Note: the PDK is modified. The flow below ran on ASAP7 with modified .lib files, in which the cells' delays, pin capacitances and power were randomly rescaled. The results are therefore not those of the original ASAP7. The other PDK files (.lef, .gds, wire RC) are unchanged.

### config.mk
export PLATFORM = asap7
export DESIGN_NAME = readout_data_arbiter
export DESIGN_NICKNAME = d
export VERILOG_FILES = /design/src/rtl/readout_data_arbiter.sv
export SDC_FILE = /design/constraint.sdc
export NUM_CORES = 1
export LEC_CHECK = 0
export BUFFER_PORTS_ARGS = -buffer_cell BUFx4_ASAP7_75t_R
export CAP_MARGIN = 20
export CORE_AREA = 1 1 8.3 15.6
export CORNER = TC
export CTS_BUF_LIST = BUFx4_ASAP7_75t_R BUFx8_ASAP7_75t_R
export CTS_CLUSTER_SIZE = 25
export DETAILED_ROUTE_END_ITERATION = 8
export DIE_AREA = 0 0 9.3 16.6
export GPL_TIMING_DRIVEN = 0
export PLACE_DENSITY = 0.93
export SYNTH_ARGS = -nofsm -noshare
export SYNTH_HDL_FRONTEND = slang
export SYNTH_SLANG_ARGS = --single-unit
export TC_NLDM_LIB_FILES = /design/modified/asap7sc7p5t_AO_RVT_TT_nldm_211120.lib /design/modified/asap7sc7p5t_INVBUF_RVT_TT_nldm_220122.lib /design/modified/asap7sc7p5t_OA_RVT_TT_nldm_211120.lib /design/modified/asap7sc7p5t_SIMPLE_RVT_TT_nldm_211120.lib /design/modified/asap7sc7p5t_SEQ_RVT_TT_nldm_220123.lib
### constraint.sdc
# times in ps, capacitances in fF
create_clock -name BUS_CLK -period 480 [get_ports BUS_CLK]
set_clock_uncertainty 15 [all_clocks]
set_input_delay 72 -clock BUS_CLK [delete_from_list [all_inputs] [get_ports BUS_CLK]]
set_output_delay 72 -clock BUS_CLK [all_outputs]
set_load 2 [all_outputs]
### src/rtl/readout_data_arbiter.sv
`default_nettype none
// ============================================================================
// Module      : readout_data_arbiter
// Description : Merges TLU trigger words and front-end data words into one
//               32-bit output stream. TLU words win arbitration, but after
//               MAX_TLU_BURST consecutive TLU grants with FE data waiting,
//               one FE word is forced through. Also produces the NEAR_FULL
//               back-pressure flag returned to the TLU controller.
// Revision    : 1.0 - initial release
// ============================================================================
module readout_data_arbiter #(
    parameter int MAX_TLU_BURST    = 4,   // 1..15
    parameter int NEAR_FULL_CYCLES = 8    // 1..255
) (
    input  logic        BUS_CLK,
    input  logic        BUS_RST_N,

    input  logic        TLU_FIFO_EMPTY,
    input  logic [31:0] TLU_FIFO_DATA,
    output logic        TLU_FIFO_READ,

    input  logic        FE_FIFO_EMPTY,
    input  logic [31:0] FE_FIFO_DATA,
    output logic        FE_FIFO_READ,

    input  logic        OUT_FULL,
    output logic        OUT_WRITE,
    output logic [31:0] OUT_DATA,

    output logic        NEAR_FULL,
    output logic [15:0] TLU_WORD_CNT,
    output logic [15:0] FE_WORD_CNT
);

    localparam logic [3:0] c_max_burst        = 4'(MAX_TLU_BURST);
    localparam logic [7:0] c_near_full_cycles = 8'(NEAR_FULL_CYCLES);
    localparam logic       c_tag_tlu          = 1'b1;
    localparam logic       c_tag_fe           = 1'b0;

    // Output holding register and its source tag
    logic        r_out_valid;
    logic [31:0] r_out_data;
    logic        r_out_tag;

    // Arbitration and back-pressure state
    logic [3:0]  r_burst_cnt;
    logic [7:0]  r_full_cnt;
    logic        r_near_full;

    // Statistics
    logic [15:0] r_tlu_word_cnt;
    logic [15:0] r_fe_word_cnt;

    // Combinational decisions
    logic        w_out_write;
    logic        w_load;
    logic        w_grant_tlu;
    logic        w_grant_fe;
    logic [3:0]  w_burst_nxt;
    logic [7:0]  w_full_cnt_nxt;

    // The held word leaves whenever downstream has room; the register may
    // refill in the same cycle, giving one word per cycle when streaming.
    assign w_out_write = r_out_valid & ~OUT_FULL;
    assign w_load      = ~r_out_valid | w_out_write;

    // Source selection: TLU first, FE forced after a full TLU burst
    always_comb begin
        w_grant_tlu = 1'b0;
        w_grant_fe  = 1'b0;
        w_burst_nxt = r_burst_cnt;
        if (w_load) begin
            unique case ({~TLU_FIFO_EMPTY, ~FE_FIFO_EMPTY})
                2'b10: begin
                    // FE idle: the burst count is left alone on purpose
                    w_grant_tlu = 1'b1;
                end
                2'b01: begin
                    w_grant_fe  = 1'b1;
                    w_burst_nxt = 4'd0;
                end
                2'b11: begin
                    if (r_burst_cnt < c_max_burst) begin
                        w_grant_tlu = 1'b1;
                        w_burst_nxt = r_burst_cnt + 4'd1;
                    end else begin
                        w_grant_fe  = 1'b1;
                        w_burst_nxt = 4'd0;
                    end
                end
                default: begin
                    w_grant_tlu = 1'b0;
                    w_grant_fe  = 1'b0;
                end
            endcase
        end
    end

    // Reads are masked by reset so nothing is popped while the block is held
    assign TLU_FIFO_READ = w_grant_tlu & BUS_RST_N;
    assign FE_FIFO_READ  = w_grant_fe  & BUS_RST_N;

    // Output register: capture the granted word or empty out after a write
    always_ff @(posedge BUS_CLK or negedge BUS_RST_N) begin
        if (!BUS_RST_N) begin
            r_out_valid <= 1'b0;
            r_out_data  <= 32'd0;
            r_out_tag   <= c_tag_fe;
        end else if (w_grant_tlu) begin
            r_out_valid <= 1'b1;
            r_out_data  <= TLU_FIFO_DATA;
            r_out_tag   <= c_tag_tlu;
        end else if (w_grant_fe) begin
            r_out_valid <= 1'b1;
            r_out_data  <= FE_FIFO_DATA;
            r_out_tag   <= c_tag_fe;
        end else if (w_out_write) begin
            r_out_valid <= 1'b0;
        end
    end

    // Burst counter only moves on a load decision, so it freezes in a stall
    always_ff @(posedge BUS_CLK or negedge BUS_RST_N) begin
        if (!BUS_RST_N) begin
            r_burst_cnt <= 4'd0;
        end else begin
            r_burst_cnt <= w_burst_nxt;
        end
    end

    // Word counters advance on the word actually leaving, by its source tag
    always_ff @(posedge BUS_CLK or negedge BUS_RST_N) begin
        if (!BUS_RST_N) begin
            r_tlu_word_cnt <= 16'd0;
            r_fe_word_cnt  <= 16'd0;
        end else if (w_out_write) begin
            if (r_out_tag == c_tag_tlu) begin
                r_tlu_word_cnt <= r_tlu_word_cnt + 16'd1;
            end else begin
                r_fe_word_cnt  <= r_fe_word_cnt + 16'd1;
            end
        end
    end

    // Saturating count of consecutive full cycles; any free cycle restarts it
    always_comb begin
        w_full_cnt_nxt = 8'd0;
        if (OUT_FULL) begin
            if (r_full_cnt >= c_near_full_cycles) begin
                w_full_cnt_nxt = c_near_full_cycles;
            end else begin
                w_full_cnt_nxt = r_full_cnt + 8'd1;
            end
        end
    end

    // Full counter and registered NEAR_FULL flag follow the same edge, so
    // the flag rises on the Nth full cycle and drops on the first free one
    always_ff @(posedge BUS_CLK or negedge BUS_RST_N) begin
        if (!BUS_RST_N) begin
            r_full_cnt  <= 8'd0;
            r_near_full <= 1'b0;
        end else begin
            r_full_cnt  <= w_full_cnt_nxt;
            r_near_full <= (w_full_cnt_nxt == c_near_full_cycles);
        end
    end

    assign OUT_WRITE    = w_out_write;
    assign OUT_DATA     = r_out_data;
    assign NEAR_FULL    = r_near_full;
    assign TLU_WORD_CNT = r_tlu_word_cnt;
    assign FE_WORD_CNT  = r_fe_word_cnt;

endmodule
`default_nettype wire

### asap7_excerpts/config.mk
# From asap7/config.mk (excerpt)
# The design's config.mk overrides what is set with ?=.
export DONT_USE_CELLS          = *x1p*_ASAP7* *xp*_ASAP7*
export DONT_USE_CELLS          += SDF* ICG*
export PLACE_DENSITY ?= 0.60
export MIN_ROUTING_LAYER       ?= M2
export MIN_CLK_ROUTING_LAYER   ?= M4
export MAX_ROUTING_LAYER       ?= M7
### asap7_excerpts/tech.lef
# From asap7/lef/asap7_tech_1x_201209.lef (excerpt)
LAYER M1
  TYPE ROUTING ;
  DIRECTION VERTICAL ;
  PITCH 0.036 ;
  WIDTH 0.018 ;
END M1
LAYER M2
  TYPE ROUTING ;
  DIRECTION HORIZONTAL ;
  WIDTH 0.018 ;
  PITCH 0.045 0.036 ;
END M2
LAYER M3
  TYPE ROUTING ;
  DIRECTION VERTICAL ;
  PITCH 0.036 ;
  WIDTH 0.018 ;
END M3
LAYER M4
  TYPE ROUTING ;
  DIRECTION HORIZONTAL ;
  PITCH 0.048 ;
  WIDTH 0.024 ;
END M4
LAYER M5
  TYPE ROUTING ;
  DIRECTION VERTICAL ;
  PITCH 0.048 ;
  WIDTH 0.024 ;
END M5
LAYER M6
  TYPE ROUTING ;
  DIRECTION HORIZONTAL ;
  PITCH 0.064 ;
  WIDTH 0.032 ;
END M6
LAYER M7
  TYPE ROUTING ;
  DIRECTION VERTICAL ;
  PITCH 0.064 ;
  WIDTH 0.032 ;
  TYPE ROUTING ;
  DIRECTION VERTICAL ;
END M7
# From asap7/lef/asap7sc7p5t_28_R_1x_220121a.lef (excerpt)
SITE asap7sc7p5t
  CLASS CORE ;
  SIZE 0.054 BY 0.270 ;
END asap7sc7p5t
### asap7_excerpts/setRC.tcl
# From asap7/setRC.tcl (excerpt)
# Resistance in kohm and capacitance in fF, per um of wire. Final timing uses extracted values instead.
set_layer_rc -layer M2 -resistance 4.62311E-02 -capacitance 1.84542E-01
set_layer_rc -layer M3 -resistance 3.63251E-02 -capacitance 1.53955E-01
set_layer_rc -layer M4 -resistance 2.03083E-02 -capacitance 1.89434E-01
set_layer_rc -layer M5 -resistance 1.93005E-02 -capacitance 1.71593E-01
set_layer_rc -layer M6 -resistance 1.18619E-02 -capacitance 1.76146E-01
set_layer_rc -layer M7 -resistance 1.25311E-02 -capacitance 1.47030E-01
set_wire_rc -signal -resistance 3.23151E-02 -capacitance 1.73323E-01
set_wire_rc -clock -resistance 5.13971E-02 -capacitance 1.44549E-01
### asap7_excerpts/modified/cells.lib
/* Modified .lib (not the original ASAP7 values) */
/* An excerpt, not the whole library; the values are the modified ones that the flow read. It holds,
   for a selection of cell families, the type with the most instances after synthesis of the first
   run. It also covers part of the worst setup path after synthesis of the first run. Some of that
   path's arcs have their delay table, with only the index points near the path's slews and loads.
   Where several tables fit an arc's edges, the slowest sets its delay; tables that set no delay on
   this path are left out. The other tables are samples, cut to their first index points. All files
   have the units and conditions of the first. Other cells, attributes and tables are omitted. */
/* /design/modified/asap7sc7p5t_AO_RVT_TT_nldm_211120.lib (modified) */
library (asap7sc7p5t_AO_RVT_TT_nldm_211120) {
  delay_model : table_lookup;
  capacitive_load_unit (1,ff);
  leakage_power_unit : "1pW";
  time_unit : "1ps";
  voltage_unit : "1V";
  nom_voltage : 0.7;
  lu_table_template (delay_template_7x7_x1) {
    variable_1 : input_net_transition;
    variable_2 : total_output_net_capacitance;
  }
  power_lut_template (power_template_7x7_x1) {
    variable_1 : input_transition_time;
    variable_2 : total_output_net_capacitance;
  }
  cell (AO221x1_ASAP7_75t_R) {
    area : 0.1458;
    leakage_power () {
      value : 153.212;
    }
    pin (Y) {
      direction : output;
      function : "(A1 * A2) + (B1 * B2) + (C)";
      timing () {
        related_pin : "A1";
        timing_sense : positive_unate;
        timing_type : combinational;
        cell_rise (delay_template_7x7_x1) {
          index_1 ("5, 10, 20");
          index_2 ("0.72, 1.44");
          values ( \
            "33.8129, 38.8381", \
            "35.7156, 40.7363", \
            "40.0244, 45.0568" \
          );
        }
      }
      internal_power () {
        related_pin : "C";
        when : "(!A1 * !A2 * !B1 * !B2)";
        rise_power (power_template_7x7_x1) {
          index_1 ("5, 10");
          index_2 ("0.72, 1.44");
          values ( \
            "0.0960537, 0.0999158", \
            "0.0937458, 0.0974423" \
          );
        }
      }
    }
    pin (A1) {
      direction : input;
      capacitance : 0.396404;
    }
    pin (A2) {
      direction : input;
      capacitance : 0.367589;
    }
    pin (B1) {
      direction : input;
      capacitance : 0.434982;
    }
    pin (B2) {
      direction : input;
      capacitance : 0.407361;
    }
    pin (C) {
      direction : input;
      capacitance : 0.404593;
    }
  }
}
/* /design/modified/asap7sc7p5t_INVBUF_RVT_TT_nldm_220122.lib (modified) */
library (asap7sc7p5t_INVBUF_RVT_TT_nldm_211120) {
  lu_table_template (delay_template_7x7_x1) {
    variable_1 : input_net_transition;
    variable_2 : total_output_net_capacitance;
  }
  power_lut_template (power_template_7x7_x1) {
    variable_1 : input_transition_time;
    variable_2 : total_output_net_capacitance;
  }
  cell (BUFx2_ASAP7_75t_R) {
    area : 0.0729;
    leakage_power () {
      value : 276.945;
    }
    pin (Y) {
      direction : output;
      function : "A";
      internal_power () {
        related_pin : "A";
        rise_power (power_template_7x7_x1) {
          index_1 ("5, 10");
          index_2 ("1.44, 2.88");
          values ( \
            "0.147724, 0.154788", \
            "0.144626, 0.151104" \
          );
        }
      }
    }
    pin (A) {
      direction : input;
      capacitance : 0.427423;
    }
  }
  cell (BUFx6f_ASAP7_75t_R) {
    area : 0.1458;
    pin (Y) {
      direction : output;
      function : "A";
      timing () {
        related_pin : "A";
        timing_sense : positive_unate;
        timing_type : combinational;
        cell_fall (delay_template_7x7_x1) {
          index_1 ("10, 20, 40, 80");
          index_2 ("2.88, 5.76");
          values ( \
            "20.8692, 23.5247", \
            "25.0873, 27.7051", \
            "32.183, 34.9307", \
            "41.9826, 44.9737" \
          );
        }
      }
    }
    pin (A) {
      direction : input;
      capacitance : 0.962296;
    }
  }
  cell (INVx1_ASAP7_75t_R) {
    area : 0.04374;
    leakage_power () {
      value : 88.5047;
    }
    pin (Y) {
      direction : output;
      function : "!A";
      timing () {
        related_pin : "A";
        timing_sense : negative_unate;
        timing_type : combinational;
        cell_rise (delay_template_7x7_x1) {
          index_1 ("5, 10");
          index_2 ("0.72, 1.44, 2.88");
          values ( \
            "5.94015, 8.46348, 13.3949", \
            "7.48145, 9.98967, 14.8891" \
          );
        }
      }
    }
    pin (A) {
      direction : input;
      capacitance : 0.539337;
    }
  }
}
/* /design/modified/asap7sc7p5t_OA_RVT_TT_nldm_211120.lib (modified) */
library (asap7sc7p5t_OA_RVT_TT_nldm_211120) {
  lu_table_template (delay_template_7x7_x1) {
    variable_1 : input_net_transition;
    variable_2 : total_output_net_capacitance;
  }
  cell (OAI21x1_ASAP7_75t_R) {
    area : 0.11664;
    leakage_power () {
      value : 284.373;
    }
    pin (Y) {
      direction : output;
      function : "(!A1 * !A2) + (!B)";
      timing () {
        related_pin : "A1";
        timing_sense : negative_unate;
        timing_type : combinational;
        cell_rise (delay_template_7x7_x1) {
          index_1 ("5, 10");
          index_2 ("0.72, 1.44");
          values ( \
            "9.09181, 11.5996", \
            "10.4268, 12.9598" \
          );
        }
      }
    }
    pin (A1) {
      direction : input;
      capacitance : 0.901044;
    }
    pin (A2) {
      direction : input;
      capacitance : 0.771523;
    }
    pin (B) {
      direction : input;
      capacitance : 1.01306;
    }
  }
}
/* /design/modified/asap7sc7p5t_SIMPLE_RVT_TT_nldm_211120.lib (modified) */
library (asap7sc7p5t_SIMPLE_RVT_TT_nldm_211120) {
  lu_table_template (delay_template_7x7_x1) {
    variable_1 : input_net_transition;
    variable_2 : total_output_net_capacitance;
  }
  cell (AND3x1_ASAP7_75t_R) {
    area : 0.08748;
    leakage_power () {
      value : 119.904;
    }
    pin (Y) {
      direction : output;
      function : "(A * B * C)";
      timing () {
        related_pin : "A";
        timing_sense : positive_unate;
        timing_type : combinational;
        cell_rise (delay_template_7x7_x1) {
          index_1 ("5, 10");
          index_2 ("0.72, 1.44, 2.88");
          values ( \
            "17.3035, 20.2916, 25.4018", \
            "18.3272, 21.3527, 26.4042" \
          );
        }
      }
    }
    pin (A) {
      direction : input;
      capacitance : 0.424624;
    }
    pin (B) {
      direction : input;
      capacitance : 0.398171;
    }
    pin (C) {
      direction : input;
      capacitance : 0.397649;
    }
  }
  cell (NOR2x1_ASAP7_75t_R) {
    area : 0.08748;
    leakage_power () {
      value : 136.224;
    }
    pin (Y) {
      direction : output;
      function : "(!A * !B)";
      timing () {
        related_pin : "A";
        timing_sense : negative_unate;
        timing_type : combinational;
        cell_rise (delay_template_7x7_x1) {
          index_1 ("5, 10");
          index_2 ("0.72, 1.44, 2.88");
          values ( \
            "8.64141, 11.2537, 16.3999", \
            "10.0414, 12.6743, 17.8473" \
          );
        }
      }
    }
    pin (A) {
      direction : input;
      capacitance : 0.89121;
    }
    pin (B) {
      direction : input;
      capacitance : 0.90529;
    }
  }
  cell (OR3x1_ASAP7_75t_R) {
    area : 0.08748;
    leakage_power () {
      value : 146.204;
    }
    pin (Y) {
      direction : output;
      function : "(A) + (B) + (C)";
    }
    pin (A) {
      direction : input;
      capacitance : 0.597424;
    }
    pin (B) {
      direction : input;
      capacitance : 0.558593;
    }
    pin (C) {
      direction : input;
      capacitance : 0.558881;
    }
  }
  cell (OR4x1_ASAP7_75t_R) {
    area : 0.10206;
    pin (Y) {
      direction : output;
      function : "(A) + (B) + (C) + (D)";
      timing () {
        related_pin : "C";
        timing_sense : positive_unate;
        timing_type : combinational;
        cell_fall (delay_template_7x7_x1) {
          index_1 ("20, 40");
          index_2 ("0.72, 1.44, 2.88");
          values ( \
            "49.9759, 55.2059, 63.6397", \
            "54.9146, 60.1277, 68.5478" \
          );
        }
      }
      timing () {
        related_pin : "D";
        timing_sense : positive_unate;
        timing_type : combinational;
        cell_fall (delay_template_7x7_x1) {
          index_1 ("10, 20");
          index_2 ("1.44, 2.88, 5.76");
          values ( \
            "53.4308, 61.8761, 76.023", \
            "55.844, 64.2884, 78.4264" \
          );
        }
      }
    }
    pin (A) {
      direction : input;
      capacitance : 0.602137;
    }
    pin (B) {
      direction : input;
      capacitance : 0.557374;
    }
    pin (C) {
      direction : input;
      capacitance : 0.553255;
    }
    pin (D) {
      direction : input;
      capacitance : 0.572904;
    }
  }
  cell (OR5x2_ASAP7_75t_R) {
    area : 0.13122;
    pin (Y) {
      direction : output;
      function : "(A) + (B) + (C) + (D) + (E)";
      timing () {
        related_pin : "B";
        timing_sense : positive_unate;
        timing_type : combinational;
        cell_fall (delay_template_7x7_x1) {
          index_1 ("10, 20");
          index_2 ("1.44, 2.88");
          values ( \
            "66.0884, 72.7488", \
            "68.8211, 75.4716" \
          );
        }
      }
    }
    pin (A) {
      direction : input;
      capacitance : 0.522276;
    }
    pin (B) {
      direction : input;
      capacitance : 0.474173;
    }
    pin (C) {
      direction : input;
      capacitance : 0.47231;
    }
    pin (D) {
      direction : input;
      capacitance : 0.473844;
    }
    pin (E) {
      direction : input;
      capacitance : 0.511255;
    }
  }
  cell (TIEHIx1_ASAP7_75t_R) {
    area : 0.04374;
    leakage_power () {
      value : 1.4117;
    }
    pin (H) {
      direction : output;
      function : "1";
    }
  }
  cell (XNOR2x1_ASAP7_75t_R) {
    area : 0.17496;
    pin (Y) {
      direction : output;
      function : "(A * B) + (!A * !B)";
      timing () {
        related_pin : "B";
        timing_sense : negative_unate;
        timing_type : combinational;
        when : "!A";
        cell_rise (delay_template_7x7_x1) {
          index_1 ("20, 40, 80");
          index_2 ("0.72, 1.44, 2.88");
          values ( \
            "15.9294, 19.4925, 25.9841", \
            "20.002, 24.2339, 31.7235", \
            "25.8168, 31.1168, 40.3793" \
          );
        }
      }
    }
    pin (A) {
      direction : input;
      capacitance : 1.61073;
    }
    pin (B) {
      direction : input;
      capacitance : 1.60733;
    }
  }
  cell (XNOR2x2_ASAP7_75t_R) {
    area : 0.16038;
    leakage_power () {
      value : 423.401;
    }
    pin (Y) {
      direction : output;
      function : "(A * B) + (!A * !B)";
    }
    pin (A) {
      direction : input;
      capacitance : 1.03101;
    }
    pin (B) {
      direction : input;
      capacitance : 0.996769;
    }
  }
}
/* /design/modified/asap7sc7p5t_SEQ_RVT_TT_nldm_220123.lib (modified) */
library (asap7sc7p5t_SEQ_RVT_TT_nldm_220123) {
  lu_table_template (delay_template_7x7) {
    variable_1 : input_net_transition;
    variable_2 : total_output_net_capacitance;
  }
  power_lut_template (passive_power_template_7x1) {
    variable_1 : input_transition_time;
  }
  cell (DFFASRHQNx1_ASAP7_75t_R) {
    area : 0.37908;
    leakage_power () {
      value : 649.249;
    }
    pin (QN) {
      direction : output;
      function : "IQN";
      timing () {
        related_pin : "CLK";
        timing_sense : non_unate;
        timing_type : rising_edge;
        cell_fall (delay_template_7x7) {
          index_1 ("5, 10");
          index_2 ("0.72, 1.44, 2.88");
          values ( \
            "69.5807, 77.3169, 89.3974", \
            "71.857, 79.611, 91.6974" \
          );
        }
      }
    }
    pin (CLK) {
      direction : input;
      capacitance : 0.351803;
      internal_power () {
        when : "(!D * !RESETN * !SETN * !QN)";
        rise_power (passive_power_template_7x1) {
          index_1 ("5, 10");
          values ( \
            "0.253663, 0.250903" \
          );
        }
      }
    }
    pin (D) {
      direction : input;
      capacitance : 0.426876;
    }
    pin (RESETN) {
      direction : input;
      capacitance : 0.56224;
    }
    pin (SETN) {
      direction : input;
      capacitance : 0.820382;
    }
    ff (IQN,IQNN) {
      clear : "!SETN";
      clocked_on : "CLK";
      next_state : "!D";
      preset : "!RESETN";
    }
  }
}
# results with the modified .lib
Word level (Yosys, flattened, before mapping) --
Cells that the tools add are included.
Cells by class: reductions and logical operators 6, equal/unequal tests 4, add/sub/neg operators 4, bitwise logic cells 9, mux-type cells 17, magnitude comparators 2
Operator list (count):
- 2-to-1 mux 32 bit | 2
- adder 16 x 1 -> 16 bit, second input constant | 2
- 2-to-1 mux 8 bit | 2
- 2-to-1 mux 1 bit | 9
- adder 8 x 1 -> 8 bit, second input constant | 1
- == test 8 x 4 -> 1 bit, second input constant | 1
- >= comparator 8 x 4 -> 1 bit, second input constant | 1
- case mux 4 bit (2 select lines) | 1
- AND reduction 2 bit | 3
- inverter 1 bit | 5
- adder 4 x 1 -> 4 bit, second input constant | 1
- == test 2 bit, second input constant | 2
- less-than comparator 4 x 3 -> 1 bit, second input constant | 1
- 2-to-1 mux 4 bit | 1
- case mux 1 bit (2 select lines) | 2
- nonzero test 2 bit | 2
- bitwise AND 1 bit | 3
- nonzero test 3 bit | 1
- == test 2 x 1 -> 1 bit, second input constant | 1
- OR 1 bit | 1
Storage, ports and cells: output and inout bits 68, logic and storage cells 50, register bits 79

Depth between registers and ports, before layout --
Gate-level depths: netlist of the first run.
word-level depth 6, depth in mapped cells 7, gate-level depth less buffers 4

Least setup slack after synthesis of the first run --
OpenSTA, ideal clock, no wires.
path type register to register, from register r_out_valid, to register r_tlu_word_cnt[11], in the netlist TLU_WORD_CNT[11], buffers on the path 2, data arrival time 326.4 ps, path slack 102.4 ps, clock period less this slack 377.6 ps, stages on the path, launching flop included 7, data required time 428.9 ps, path through DFFASRHQNx1 > BUFx6f > OR5x2 > OR4x1 > BUFx6f > OR4x1 > XNOR2x1
On the way: cells in the longest elaborated chain, start to end 2
Ends and longest elaborated chain:
- from (decl) | RTL line 41 | logic r_out_valid;
- from (signal assigned) | RTL line 106 | r_out_valid <= 1'b0;
- from (signal assigned) | RTL line 110 | r_out_valid <= 1'b1;
- from (signal assigned) | RTL line 114 | r_out_valid <= 1'b1;
- bitwise AND 1 bit | RTL line 64 | assign w_out_write = r_out_valid & ~OUT_FULL;
- AND reduction 2 bit (no line)
- to (signal assigned) | RTL line 138 | r_tlu_word_cnt <= r_tlu_word_cnt + 16'd1;
- to (decl) | RTL line 51 | logic [15:0] r_tlu_word_cnt;
Every way passes these cells. A chain may end at the register's enable or synchronous reset.

Worst setup path in the final report of the first run --
from register r_out_valid, to output TLU_FIFO_READ
On the way: cells in the longest elaborated chain, start to end 4, elaborated cells between the ends (all ways) 5
Ends and longest elaborated chain:
- bitwise AND 1 bit or inverter 1 bit (tied branches) | RTL line 64, 65
- OR 1 bit * | RTL line 65 | assign w_load = ~r_out_valid | w_out_write;
- 2-to-1 mux 1 bit * | RTL line 72 | if (w_load) begin
- bitwise AND 1 bit * | RTL line 100 | assign TLU_FIFO_READ = w_grant_tlu & BUS_RST_N;
- to (decl) | RTL line 20 | output logic TLU_FIFO_READ,
Mark *: on every way between the ends. The rest lies on a longest branch, timed or not.

The excerpt's cells in the synthesized netlist of the first run --
Cells by type:
- INVx1 | count 74, area 3.237 µm²
- DFFASRHQNx1 | count 73, area 27.673 µm²
- BUFx2 | count 49, area 3.572 µm²
- AND3x1 | count 34, area 2.974 µm²
- AO221x1 | count 33, area 4.811 µm²
- XNOR2x2 | count 19, area 3.047 µm²
- OR3x1 | count 14, area 1.225 µm²
- OR4x1 | count 9, area 0.919 µm²
- OAI21x1 | count 8, area 0.933 µm²
- XNOR2x1 | count 4, area 0.700 µm²
- BUFx6f | count 2, area 0.292 µm²
- NOR2x1 | count 2, area 0.175 µm²
- OR5x2 | count 1, area 0.131 µm²
- TIEHIx1 | count 1, area 0.044 µm²
- types not in the excerpt (13) | count 37, area 3.849 µm²
- total | count 360, area 53.582 µm²

Worst setup path after synthesis of the first run, arc by arc --
OpenSTA, ideal clock, no wires.
Start of the path: path type register to register, clock arrival at the launching flip-flop 0.0 ps
Arc by arc:
- DFFASRHQNx1 | timing arc CLK -> QN, edges rise -> fall, slew at the input 0.0 ps, fanout 1, load 0.96 fF, arc delay 69.9 ps
- BUFx6f | timing arc A -> Y, edges fall -> fall, slew at the input 31.1 ps, fanout 8, load 4.42 fF, arc delay 30.5 ps
- OR5x2 | timing arc B -> Y, edges fall -> fall, slew at the input 12.3 ps, fanout 4, load 2.77 fF, arc delay 72.9 ps
- OR4x1 | timing arc C -> Y, edges fall -> fall, slew at the input 32.3 ps, fanout 1, load 0.96 fF, arc delay 54.8 ps
- BUFx6f | timing arc A -> Y, edges fall -> fall, slew at the input 20.9 ps, fanout 8, load 5.25 fF, arc delay 27.6 ps
- OR4x1 | timing arc D -> Y, edges fall -> fall, slew at the input 12.8 ps, fanout 1, load 1.61 fF, arc delay 55.1 ps
- XNOR2x1 | timing arc B -> Y, edges fall -> rise, slew at the input 26.8 ps, fanout 1, load 0.43 fF, arc delay 15.8 ps
At the end point: data arrival time 326.4 ps, data required time 428.9 ps, path slack 102.4 ps

# results with the modified .lib
==> Implementation_results.wiki, run 1 <==
{| class="wikitable"
! Metric !! Value
|-
| Iteration-0 DRC count of the detailed router || 121
|-
| Clock tree from TritonCTS || built
|-
| HPWL after detailed placement || 994.8 um
|-
| Number of placed cells counting well taps || 674
|-
| Effective utilization at floorplan || 51.75%
|-
| Final standard cell utilization of the core || 72.67%
|-
| Clock buffer depth || 2
|-
| Leading post-synthesis cells by cell area || DFFASRHQNx1_ASAP7_75t_R (52%), AO221x1_ASAP7_75t_R (9.0%), BUFx2_ASAP7_75t_R (6.7%)
|-
| Layout net count || 648
|-
| WHS || -0.7952 ps
|-
| Gpl congestion || 0.5533
|-
| Number of placement rows || 53
|-
| Routed len/inst || 1.785 um
|-
| Routed wire length on M3 || 648 um
|-
| Slowest cell on the critical path || DFFASRHQNx1_ASAP7_75t_R
|-
| Vias || 4,139
|-
| Slew HR || 46.33%
|-
| Maximum ir drop on the vdd rail || 1.903 mV
|-
| Worst path required time || 393 ps
|-
| Status || finished with violations
|-
| Worst reg2reg setup slack || 80 ps
|-
| Largest net degree at the start of global routing || 76
|-
| Ratio of total power to cell area || 7017 nW/um^2
|-
| Number of synthesized register bits || 73
|-
| Number of warnings printed during yosys synthesis || 1
|-
| Quantity of gates resized following cts || 0
|-
| Kind of critical path || reg2out
|-
| Worst skew pair latency || 70 ps
|-
| Max stage delay on crit path || 82 ps
|-
| Global-route wire length before repair || 1956 um
|-
| Reg2reg start || r_out_valid$_DFFE_PN0P_
|-
| Synth top area share || 51.65%
|-
| Max-slew violation count || 0
|-
| Setup bufs post-CTS || 0
|-
| Fraction of final layout cells with drive strength greater than 1 || 41.65%
|-
| Transition at the pin with the smallest max-transition slack || 171.7 ps
|-
| Min Clock Period, post-route || 448.8 ps
|-
| Synthesized area per cell || 0.1488 sq um
|-
| CP delay by family, top || buffers and inverters
|-
| Die extent in y || 16.60 um
|-
| Num ports || 137
|-
| Violations in the final reports || hold timing
|-
| Fraction of the yosys area taken by sequential cells || 51.65%
|-
| Maximum clock rate || 2228 MHz
|-
| Origin of the worst setup path || r_out_valid$_DFFE_PN0P_
|-
| CP endpoint kind || output pin
|-
| Netlist cell types || 27
|-
| Path class of the lowest-slack min-delay path || in2async
|-
| Final Hold Violating Endpoints || 4
|-
| Residual DRC count || 0
|-
| Number of H-tree levels || 3
|-
| Post-Route WL || 1226 um
|-
| Diodes inserted || 0
|-
| Buffers and inverters on the worst path || 4
|-
| Netlist area before placement || 53.58 sq um
|-
| Overall overflow remaining after global route || 0
|-
| Share of the cycle needed by the critical path after routing || 93.49%
|-
| Gate count after technology mapping || 360
|-
| Setup violation total in the final timing report || 0
|-
| Post-route setup TNS || 0 ps
|-
| Worst-path clk slew || 22 ps
|-
| CP max FO || 10
|-
| Area added between synthesis and finish || 40.44%
|-
| Count of buffers inserted at the top-level ports || 136
|-
| Cell chain of the critical path || BUFx6f -> INVx1 -> AOI221x1 -> BUFx2 -> AND2x2 -> BUFx4
|-
| Cell type with the highest aggregate area in the netlist || DFFASRHQNx1_ASAP7_75t_R
|-
| Area of the die || 154.4 sq um
|-
| Drt pass-1 iters || 4
|-
| TritonCTS Buffers || 9
|-
| DR WL M4 || 109 um
|-
| Number of vias per cell || 6.025
|-
| Standby leakage power || 99.33 nW
|-
| Max-Cap Viols || 0
|-
| Layout Cells excl Fill || 687
|-
| Topmost layer with routed signal wires || M5
|-
| Kind of launch point of the worst setup path || register
|-
| Worst path arrival time || 362 ps
|-
| Unrepaired setup endpoints after global routing || false
|-
| GRT Resource Usage Total || 9.927%
|-
| Chip width || 9.300 um
|-
| Core footprint || 103.5 sq um
|-
| Clock tree sinks || 73
|-
| Via count of the first global-routing pass || 4,107
|-
| Hold buffers post-CTS || 0
|-
| Clock root buffer || BUFx4_ASAP7_75t_R
|-
| M2 routed wirelength after detailed routing || 348 um
|-
| Final ANT Viol Nets || 0
|}
-- metal layers --
layer,global-route usage (%),up-vias
M7,0,-
M6,0,0
M5,6.493,0
M4,3.222,107
M3,21.58,325
M2,17.17,2183
M1,-,1524
-- kinds of logic after synthesis --
family | count (synthesis) | share of synthesized area [%]
compound gates | 54 | 13.33
xor+xnor | 24 | 7.293
buf+inv | 126 | 13.41
flops | 73 | 51.65
other cells | 1 | 0.08163
simple gates | 82 | 14.23
-- path summary, 6_finish.rpt --
| kind | to | cells past startpoint |
|---|---|---|
| max | TLU_FIFO_READ | 6 |
| max reg2reg | FE_WORD_CNT[14]$_DFFE_PN0P_ | 6 |
| max in group asynchronous | OUT_DATA[28]$_DFFE_PN0P_ | 1 |
| min in group BUS_CLK | r_out_valid$_DFFE_PN0P_ | 3 |
| min reg2reg | r_burst_cnt[2]$_DFFE_PN0P_ | 1 |
| min | FE_WORD_CNT[7]$_DFFE_PN0P_ | 1 |
-- stage by stage --
stage	worst slack, ps	total power [mW]	cell area, sq um	hold WS [ps]
6_report	31.24	0.5280	75.25	-0.7952
3_5_place_dp	84.92	0.4389	73.70	57.17
3_3_place_gp	86.24	0.4335	73.70	56.58
4_1_cts	25.92	0.5311	75.25	4.426
2_1_floorplan	102.4	0.3514	56.73	28.85
5_1_grt	11.03	0.5478	75.25	2.233
-- worst register-to-register path: cells and delay by family (launching register included) --
family                 cells  stage delay, ps
flip-flops                 1              82
XOR/XNOR                   1              37
buffers and inverters      2              71
AND/OR/NAND/NOR            3             175
-- placed cells by master (no fill, tap or decap), types with 2 or more instances in the layout --
cell type                instances
TIEHIx1_ASAP7_75t_R             73
OAI21x1_ASAP7_75t_R              8
DFFASRHQNx1_ASAP7_75t_R         73
AND4x1_ASAP7_75t_R               2
AO221x1_ASAP7_75t_R             33
AOI21x1_ASAP7_75t_R              2
BUFx6f_ASAP7_75t_R               2
AND2x2_ASAP7_75t_R               9
XNOR2x1_ASAP7_75t_R              4
NOR2x1_ASAP7_75t_R               2
OR4x1_ASAP7_75t_R                9
AO21x1_ASAP7_75t_R               5
OR3x1_ASAP7_75t_R               14
BUFx2_ASAP7_75t_R               49
BUFx4_ASAP7_75t_R              146
AND3x1_ASAP7_75t_R              34
OR4x2_ASAP7_75t_R                2
OR5x1_ASAP7_75t_R                4
XNOR2x2_ASAP7_75t_R             19
BUFx8_ASAP7_75t_R                3
OR2x2_ASAP7_75t_R                4
OA21x2_ASAP7_75t_R               4
INVx1_ASAP7_75t_R               74
-- flip-flops by register name, summed over array words and instances (netlist names) --
name and flops:
OUT_DATA 32, FE_WORD_CNT 16, r_burst_cnt 3, r_out_valid 1, r_full_cnt 3, TLU_WORD_CNT 16
r_out_tag 1, NEAR_FULL 1
-- synthesized netlist by cell type (all sizes together) --
library cell  number
OR3               14
AND2               9
OR2                4
DFFASRHQN         73
TIEHI              1
AND4               2
XNOR2             23
OAI21              8
AOI21              2
OR4               11
XOR2               1
AO21               5
OR5                5
INV               74
OA211              1
AO221             33
AOI221             1
NOR3               1
NOR2               2
BUF               52
OA21               4
AND3              34
-- final cells by class --
class	count	area, sq um
buffer	52	3.951
clock buffer	13	1.545
fill	491	28.30
inverter	74	3.237
multi-input combinational	160	18.68
sequential	73	27.67
tap	106	3.091
tie	73	3.193
timing repair buffer	136	13.88
-- report_power, final --
| group | internal, mW | switching, mW |
|---|---|---|
| clock network | 0.0491 | 0.0442 |
| logic | 0.120 | 0.0917 |
| registers | 0.194 | 0.0286 |
No activity file was read; power rests on OpenSTA's default activity.
==> run 2, diff against run 1 <==
--- a/config.mk
+++ b/config.mk
@@ -6,15 +6,14 @@
 export NUM_CORES = 1
 export LEC_CHECK = 0
 export BUFFER_PORTS_ARGS = -buffer_cell BUFx4_ASAP7_75t_R
-export CAP_MARGIN = 20
-export CORE_AREA = 1 1 8.3 15.6
+export CORE_AREA = 1 1 10.8 11
 export CORNER = TC
 export CTS_BUF_LIST = BUFx4_ASAP7_75t_R BUFx8_ASAP7_75t_R
 export CTS_CLUSTER_SIZE = 25
 export DETAILED_ROUTE_END_ITERATION = 8
-export DIE_AREA = 0 0 9.3 16.6
+export DIE_AREA = 0 0 11.8 12
 export GPL_TIMING_DRIVEN = 0
-export PLACE_DENSITY = 0.93
+export PLACE_DENSITY = 0.95
 export SYNTH_ARGS = -nofsm -noshare
 export SYNTH_HDL_FRONTEND = slang
 export SYNTH_SLANG_ARGS = --single-unit
==> constraint.sdc (replaced) <==
# times in ps, capacitances in fF
create_clock -name BUS_CLK -period 570 [get_ports BUS_CLK]
set_clock_uncertainty 15 [all_clocks]
set_input_delay 85.5 -clock BUS_CLK [delete_from_list [all_inputs] [get_ports BUS_CLK]]
set_output_delay 85.5 -clock BUS_CLK [all_outputs]
set_load 2 [all_outputs]
# results with the modified .lib
==> Implementation_results.wiki, run 2 (synthesis results as in run 1) <==
{| class="wikitable"
! Metric !! Value
|-
| Status || finished clean
|-
| Number of flip-flops under the largest register name || 32
|-
| Diodes inserted || 0
|-
| Routing usage on M4 || 2.946%
|-
| Final Hold Violating Endpoints || 0
|-
| Kind of launch point of the worst setup path || register
|-
| Most used routing layer in global routing || M2
|-
| Area of the die || 141.6 sq um
|-
| Vias || 4,109
|-
| Slowest cell on the critical path || DFFASRHQNx1_ASAP7_75t_R
|-
| Residual DRC count || 0
|-
| Transition at the pin with the smallest max-transition slack || 194.2 ps
|-
| Final ANT Viol Nets || 0
|-
| Layout Cells excl Fill || 656
|-
| Global-route wire length before repair || 1888 um
|-
| GRT Resource Usage Total || 10.37%
|-
| Post-Route WL || 1191 um
|-
| CP delay by family, top || buffers and inverters
|-
| Kind of critical path || reg2out
|-
| Clock tree from TritonCTS || built
|-
| Layout net count || 648
|-
| Die extent in y || 12 um
|-
| Final standard cell utilization of the core || 78.15%
|-
| CP endpoint kind || output pin
|-
| Num ports || 137
|-
| Setup violation total in the final timing report || 0
|-
| Maximum clock rate || 2167 MHz
|-
| Number of placed cells counting well taps || 640
|-
| Path class of the lowest-slack min-delay path || in2async
|-
| Worst skew pair latency || 72 ps
|-
| M2 Use GR || 21.28%
|-
| Global routing usage on M3 || 20.79%
|-
| Chip width || 11.80 um
|-
| Total power of the final layout || 0.4433 mW
|-
| Routed len/inst || 1.816 um
|-
| Highest-count cells in the layout ignoring fill and taps || BUFx4_ASAP7_75t_R (146), INVx1_ASAP7_75t_R (74), DFFASRHQNx1_ASAP7_75t_R (73), TIEHIx1_ASAP7_75t_R (73), BUFx2_ASAP7_75t_R (49)
|-
| Area added between synthesis and finish || 38.56%
|-
| Iteration-0 DRC count of the detailed router || 114
|-
| Count of buffers inserted at the top-level ports || 136
|-
| Standby leakage power || 98.94 nW
|-
| Most frequent standard cell in the layout excluding fill and tap cells || BUFx4_ASAP7_75t_R
|-
| Post-route setup TNS || 0 ps
|-
| Maximum ir drop on the vdd rail || 1.770 mV
|-
| Share of the cycle needed by the critical path after routing || 80.94%
|-
| Largest net degree at the start of global routing || 76
|-
| Number of vias per cell || 6.264
|-
| CP max FO || 10
|-
| Cell chain of the critical path || BUFx6f -> INVx1 -> AOI221x1 -> BUFx2 -> AND2x2 -> BUFx4
|-
| Drt pass-1 iters || 4
|-
| Worst-path clk slew || 24 ps
|-
| HPWL after detailed placement || 932.7 um
|-
| Clock root buffer || BUFx4_ASAP7_75t_R
|-
| Hold buffers post-CTS || 0
|-
| Max stage delay on crit path || 81 ps
|-
| Via count of the first global-routing pass || 4,050
|-
| TritonCTS Buffers || 9
|-
| Core footprint || 95.00 sq um
|-
| Effective utilization at floorplan || 56.40%
|-
| Clock buffer depth || 2
|-
| Gpl congestion || 0.5351
|-
| Slew HR || 39.33%
|-
| Unrepaired setup endpoints after global routing || false
|-
| Worst path required time || 470 ps
|-
| Ratio of total power to cell area || 5971 nW/um^2
|-
| Setup bufs post-CTS || 0
|-
| Max-slew violation count || 0
|-
| Overall overflow remaining after global route || 0
|-
| Clock tree sinks || 73
|-
| Max-Cap Viols || 0
|-
| Number of H-tree levels || 3
|-
| Number of placement rows || 36
|-
| Worst path arrival time || 361 ps
|-
| Min Clock Period, post-route || 461.4 ps
|-
| Buffers and inverters on the worst path || 4
|-
| Quantity of gates resized following cts || 0
|-
| Fraction of final layout cells with drive strength greater than 1 || 41.95%
|}
run 2: cell count changes in the layout (fill, tap and decap cells not counted):
cell	previous run	this run
INVx2_ASAP7_75t_R	0	2
INVx3_ASAP7_75t_R	0	3
BUFx8_ASAP7_75t_R	3	1
run 2: final timing paths:
check,from,to,slack [ps],cells after the start
setup reg to reg,r_out_valid$_DFFE_PN0P_,FE_WORD_CNT[15]$_DFFE_PN0P_,177,6
max in group asynchronous,BUS_RST_N,FE_WORD_CNT[2]$_DFFE_PN0P_,471,1
min in group BUS_CLK,FE_FIFO_EMPTY,r_out_valid$_DFFE_PN0P_,27,3
hold reg to reg,r_burst_cnt[2]$_DFFE_PN0P_,r_burst_cnt[2]$_DFFE_PN0P_,56,1
setup / recovery,r_out_valid$_DFFE_PN0P_,TLU_FIFO_READ,109,6
hold / removal,BUS_RST_N,OUT_DATA[10]$_DFFE_PN0P_,4,1
run 2: final cells by class:
class	count	area [sq um]
plain buffers	52	3.951
well taps	72	2.100
fillers	481	20.76
repair buffers	136	13.88
inverters	74	3.237
clock inverters	5	0.3353
clock buffers	11	1.196
flip-flops and latches	73	27.67
tie cells	73	3.193
multi-input cells	160	18.68
run 2: per-layer routing:
layer	wire length [um]	vias up
M5	102	0
M3	591	310
M4	121	103
M1	-	1528
M2	375	2168
M7	0	-
M6	0	0
run 2: metrics by stage:
| step | cell area [sq um] | setup WS, ps | hold WS, ps |
|---|---|---|---|
| after detailed placement | 72.71 | 153.0 | 56.72 |
| after floorplan | 56.73 | 192.4 | 42.35 |
| after CTS | 74.24 | 109.7 | 18.39 |
| after global routing | 74.24 | 93.31 | 14.59 |
| final | 74.24 | 108.6 | 4.432 |
| after global placement | 72.71 | 155.2 | 56.74 |
run 2: power by group:
| group | internal, mW | switching, mW | total, mW |
|---|---|---|---|
| Combinational | 0.101 | 0.0761 | 0.178 |
| Sequential | 0.163 | 0.0244 | 0.188 |
| Clock | 0.0348 | 0.0433 | 0.0781 |
| Total | 0.299 | 0.144 | 0.443 |
==> run 3, diff against run 2 <==
--- a/config.mk
+++ b/config.mk
@@ -6,14 +6,14 @@
 export NUM_CORES = 1
 export LEC_CHECK = 0
 export BUFFER_PORTS_ARGS = -buffer_cell BUFx4_ASAP7_75t_R
-export CORE_AREA = 1 1 10.8 11
+export CORE_AREA = 1 1 11.7 11.9
 export CORNER = TC
 export CTS_BUF_LIST = BUFx4_ASAP7_75t_R BUFx8_ASAP7_75t_R
 export CTS_CLUSTER_SIZE = 25
 export DETAILED_ROUTE_END_ITERATION = 8
-export DIE_AREA = 0 0 11.8 12
+export DIE_AREA = 0 0 12.7 12.9
 export GPL_TIMING_DRIVEN = 0
-export PLACE_DENSITY = 0.95
+export PLACE_DENSITY = 0.9
 export SYNTH_ARGS = -nofsm -noshare
 export SYNTH_HDL_FRONTEND = slang
 export SYNTH_SLANG_ARGS = --single-unit
==> constraint.sdc (replaced) <==
# times in ps, capacitances in fF
create_clock -name BUS_CLK -period 380 [get_ports BUS_CLK]
set_clock_uncertainty 15 [all_clocks]
set_input_delay 57 -clock BUS_CLK [delete_from_list [all_inputs] [get_ports BUS_CLK]]
set_output_delay 57 -clock BUS_CLK [all_outputs]
set_load 2 [all_outputs]
# results with the modified .lib
==> Implementation_results.wiki, run 3 (synthesis results as in run 1) <==
{| class="wikitable"
! Metric !! Value
|-
| Number of placement rows || 40
|-
| Post-Route WL || 1152 um
|-
| Most frequent standard cell in the layout excluding fill and tap cells || BUFx4_ASAP7_75t_R
|-
| HPWL after detailed placement || 887.6 um
|-
| Timing endpoint of the critical path || FE_WORD_CNT[15]$_DFFE_PN0P_
|-
| Die extent in y || 12.90 um
|-
| Worst Reg-to-Reg Cells || 6
|-
| Area added between synthesis and finish || 41.09%
|-
| CP endpoint kind || register
|-
| Standby leakage power || 103.1 nW
|-
| TritonCTS Buffers || 9
|-
| Share of the cycle needed by the critical path after routing || 102.6%
|-
| M2 routed wirelength after detailed routing || 413 um
|-
| Max-Cap Viols || 0
|-
| Highest-count cells in the layout ignoring fill and taps || BUFx4_ASAP7_75t_R (147), DFFASRHQNx1_ASAP7_75t_R (73), TIEHIx1_ASAP7_75t_R (73), INVx1_ASAP7_75t_R (73), BUFx2_ASAP7_75t_R (51)
|-
| Worst reg2reg setup slack || -10 ps
|-
| Number of vias per cell || 6.200
|-
| Vias || 4,185
|-
| Effective utilization at floorplan || 46.64%
|-
| Gpl congestion || 0.5412
|-
| Unrepaired setup endpoints after global routing || true
|-
| Total power of the final layout || 0.6701 mW
|-
| Worst skew pair latency || 71 ps
|-
| Iteration-0 DRC count of the detailed router || 129
|-
| Final standard cell utilization of the core || 65.80%
|-
| CP max FO || 8
|-
| Kind of critical path || reg2reg
|-
| R2R Path End || FE_WORD_CNT[15]$_DFFE_PN0P_
|-
| Routed len/inst || 1.707 um
|-
| Clock root buffer || BUFx4_ASAP7_75t_R
|-
| Number of H-tree levels || 3
|-
| Drt pass-1 iters || 4
|-
| Final ANT Viol Nets || 0
|-
| Routed wire length on M3 || 533 um
|-
| Largest net degree at the start of global routing || 76
|-
| Layout net count || 659
|-
| Core footprint || 114.9 sq um
|-
| WHS || 4.189 ps
|-
| Clock buffer depth || 2
|-
| Status || finished with violations
|-
| Setup violation total in the final timing report || 2
|-
| Kind of launch point of the worst setup path || register
|-
| Overall overflow remaining after global route || 0
|-
| Via count of the first global-routing pass || 4,024
|-
| Transition at the pin with the smallest max-transition slack || 172.1 ps
|-
| Area of the die || 163.8 sq um
|-
| Num ports || 137
|-
| Origin of the worst setup path || r_out_valid$_DFFE_PN0P_
|-
| GRT Resource Usage Total || 8.341%
|-
| Clock tree from TritonCTS || built
|-
| Max-slew violation count || 0
|-
| Maximum ir drop on the vdd rail || 3.390 mV
|-
| Residual DRC count || 0
|-
| Reg2reg start || r_out_valid$_DFFE_PN0P_
|-
| Path class of the lowest-slack min-delay path || in2async
|-
| Slew HR || 46.21%
|-
| Number of flip-flops under the largest register name || 32
|-
| Clock tree sinks || 73
|-
| Fraction of final layout cells with drive strength greater than 1 || 43.19%
|-
| Min Clock Period, post-route || 389.8 ps
|-
| DR WL M4 || 122 um
|-
| Violations in the final reports || setup timing
|-
| Topmost layer with routed signal wires || M5
|-
| Worst path arrival time || 424 ps
|-
| Ratio of total power to cell area || 8863 nW/um^2
|-
| Maximum clock rate || 2566 MHz
|-
| Setup slack after layout || -9.777 ps
|-
| Chip width || 12.70 um
|-
| Placement-stage cell area || 72.94 sq um
|-
| Post-route setup TNS || -10.55 ps
|-
| Final Hold Violating Endpoints || 0
|-
| Diodes inserted || 0
|-
| Final std cell area, no fill || 75.60 sq um
|-
| Count of buffers inserted at the top-level ports || 136
|-
| Worst path required time || 414 ps
|-
| Worst-path clk slew || 23 ps
|-
| Global-route wire length before repair || 1797 um
|}
[run 3: changes by cell type in the layout (fill, tap and decap cells not counted), sizes merged]
cell / change
BUF: +13
INV: -2
[run 3: timing repair]
action                                 in CTS  in global routing
setup endpoints to repair                   9                  9
resized for setup                           3                  0
endpoints found under the hold margin      74                  0
hold buffers                                3                  0
pin swaps                                   3                  3
gates cloned                                1                  0
setup buffers                               3                  5
[run 3: worst min path at each step]
stage,start,to
floorplan,BUS_RST_N,FE_WORD_CNT[0]$_DFFE_PN0P_
global placement,r_burst_cnt[2]$_DFFE_PN0P_,r_burst_cnt[2]$_DFFE_PN0P_
detailed placement,r_burst_cnt[2]$_DFFE_PN0P_,r_burst_cnt[2]$_DFFE_PN0P_
CTS,TLU_FIFO_EMPTY,r_burst_cnt[2]$_DFFE_PN0P_
global route,BUS_RST_N,OUT_DATA[30]$_DFFE_PN0P_
finish,BUS_RST_N,OUT_DATA[30]$_DFFE_PN0P_
[run 3: report_power, final]
| group | switching, mW | total, mW | internal, mW |
|---|---|---|---|
| sequential | 0.0362 | 0.281 | 0.245 |
| clock | 0.0609 | 0.122 | 0.0606 |
| combinational | 0.113 | 0.267 | 0.154 |
| total | 0.210 | 0.670 | 0.459 |
[run 3: metal layers]
layer / global-route usage [%] / vias to the layer above
M7: 0 / -
M6: 0 / 0
M5: 3.836 / 0
M4: 3.295 / 90
M3: 15.74 / 313
M2: 18.50 / 2231
M1: - / 1551
[run 3: cell type report]
| cell class | instances | area, sq um |
|---|---|---|
| fillers | 578 | 39.29 |
| plain buffers | 51 | 3.951 |
| inverters | 74 | 3.251 |
| flip-flops and latches | 73 | 27.67 |
| clock buffers | 13 | 1.473 |
| multi-input cells | 160 | 18.68 |
| well taps | 80 | 2.333 |
| tie cells | 73 | 3.193 |
| clock inverters | 3 | 0.1750 |
| repair buffers | 148 | 14.87 |
[run 3: per-stage QoR]
| stage | setup WS [ps] | cells |
|---|---|---|
| after CTS | -10.19 | 670 |
| after global placement | -6.781 | 648 |
| after floorplan | 2.441 | 432 |
| after global routing | -15.39 | 675 |
| after detailed placement | -9.152 | 648 |
| final | -9.777 | 675 |
[run 3: critical path, stage by stage, from the launching register on]
cell and delay (ps):
DFFASRHQNx1_ASAP7_75t_R 81, BUFx6f_ASAP7_75t_R 32, OR4x1_ASAP7_75t_R 51, OR4x1_ASAP7_75t_R 61, BUFx6f_ASAP7_75t_R 31, OR5x1_ASAP7_75t_R 59
XNOR2x2_ASAP7_75t_R 36
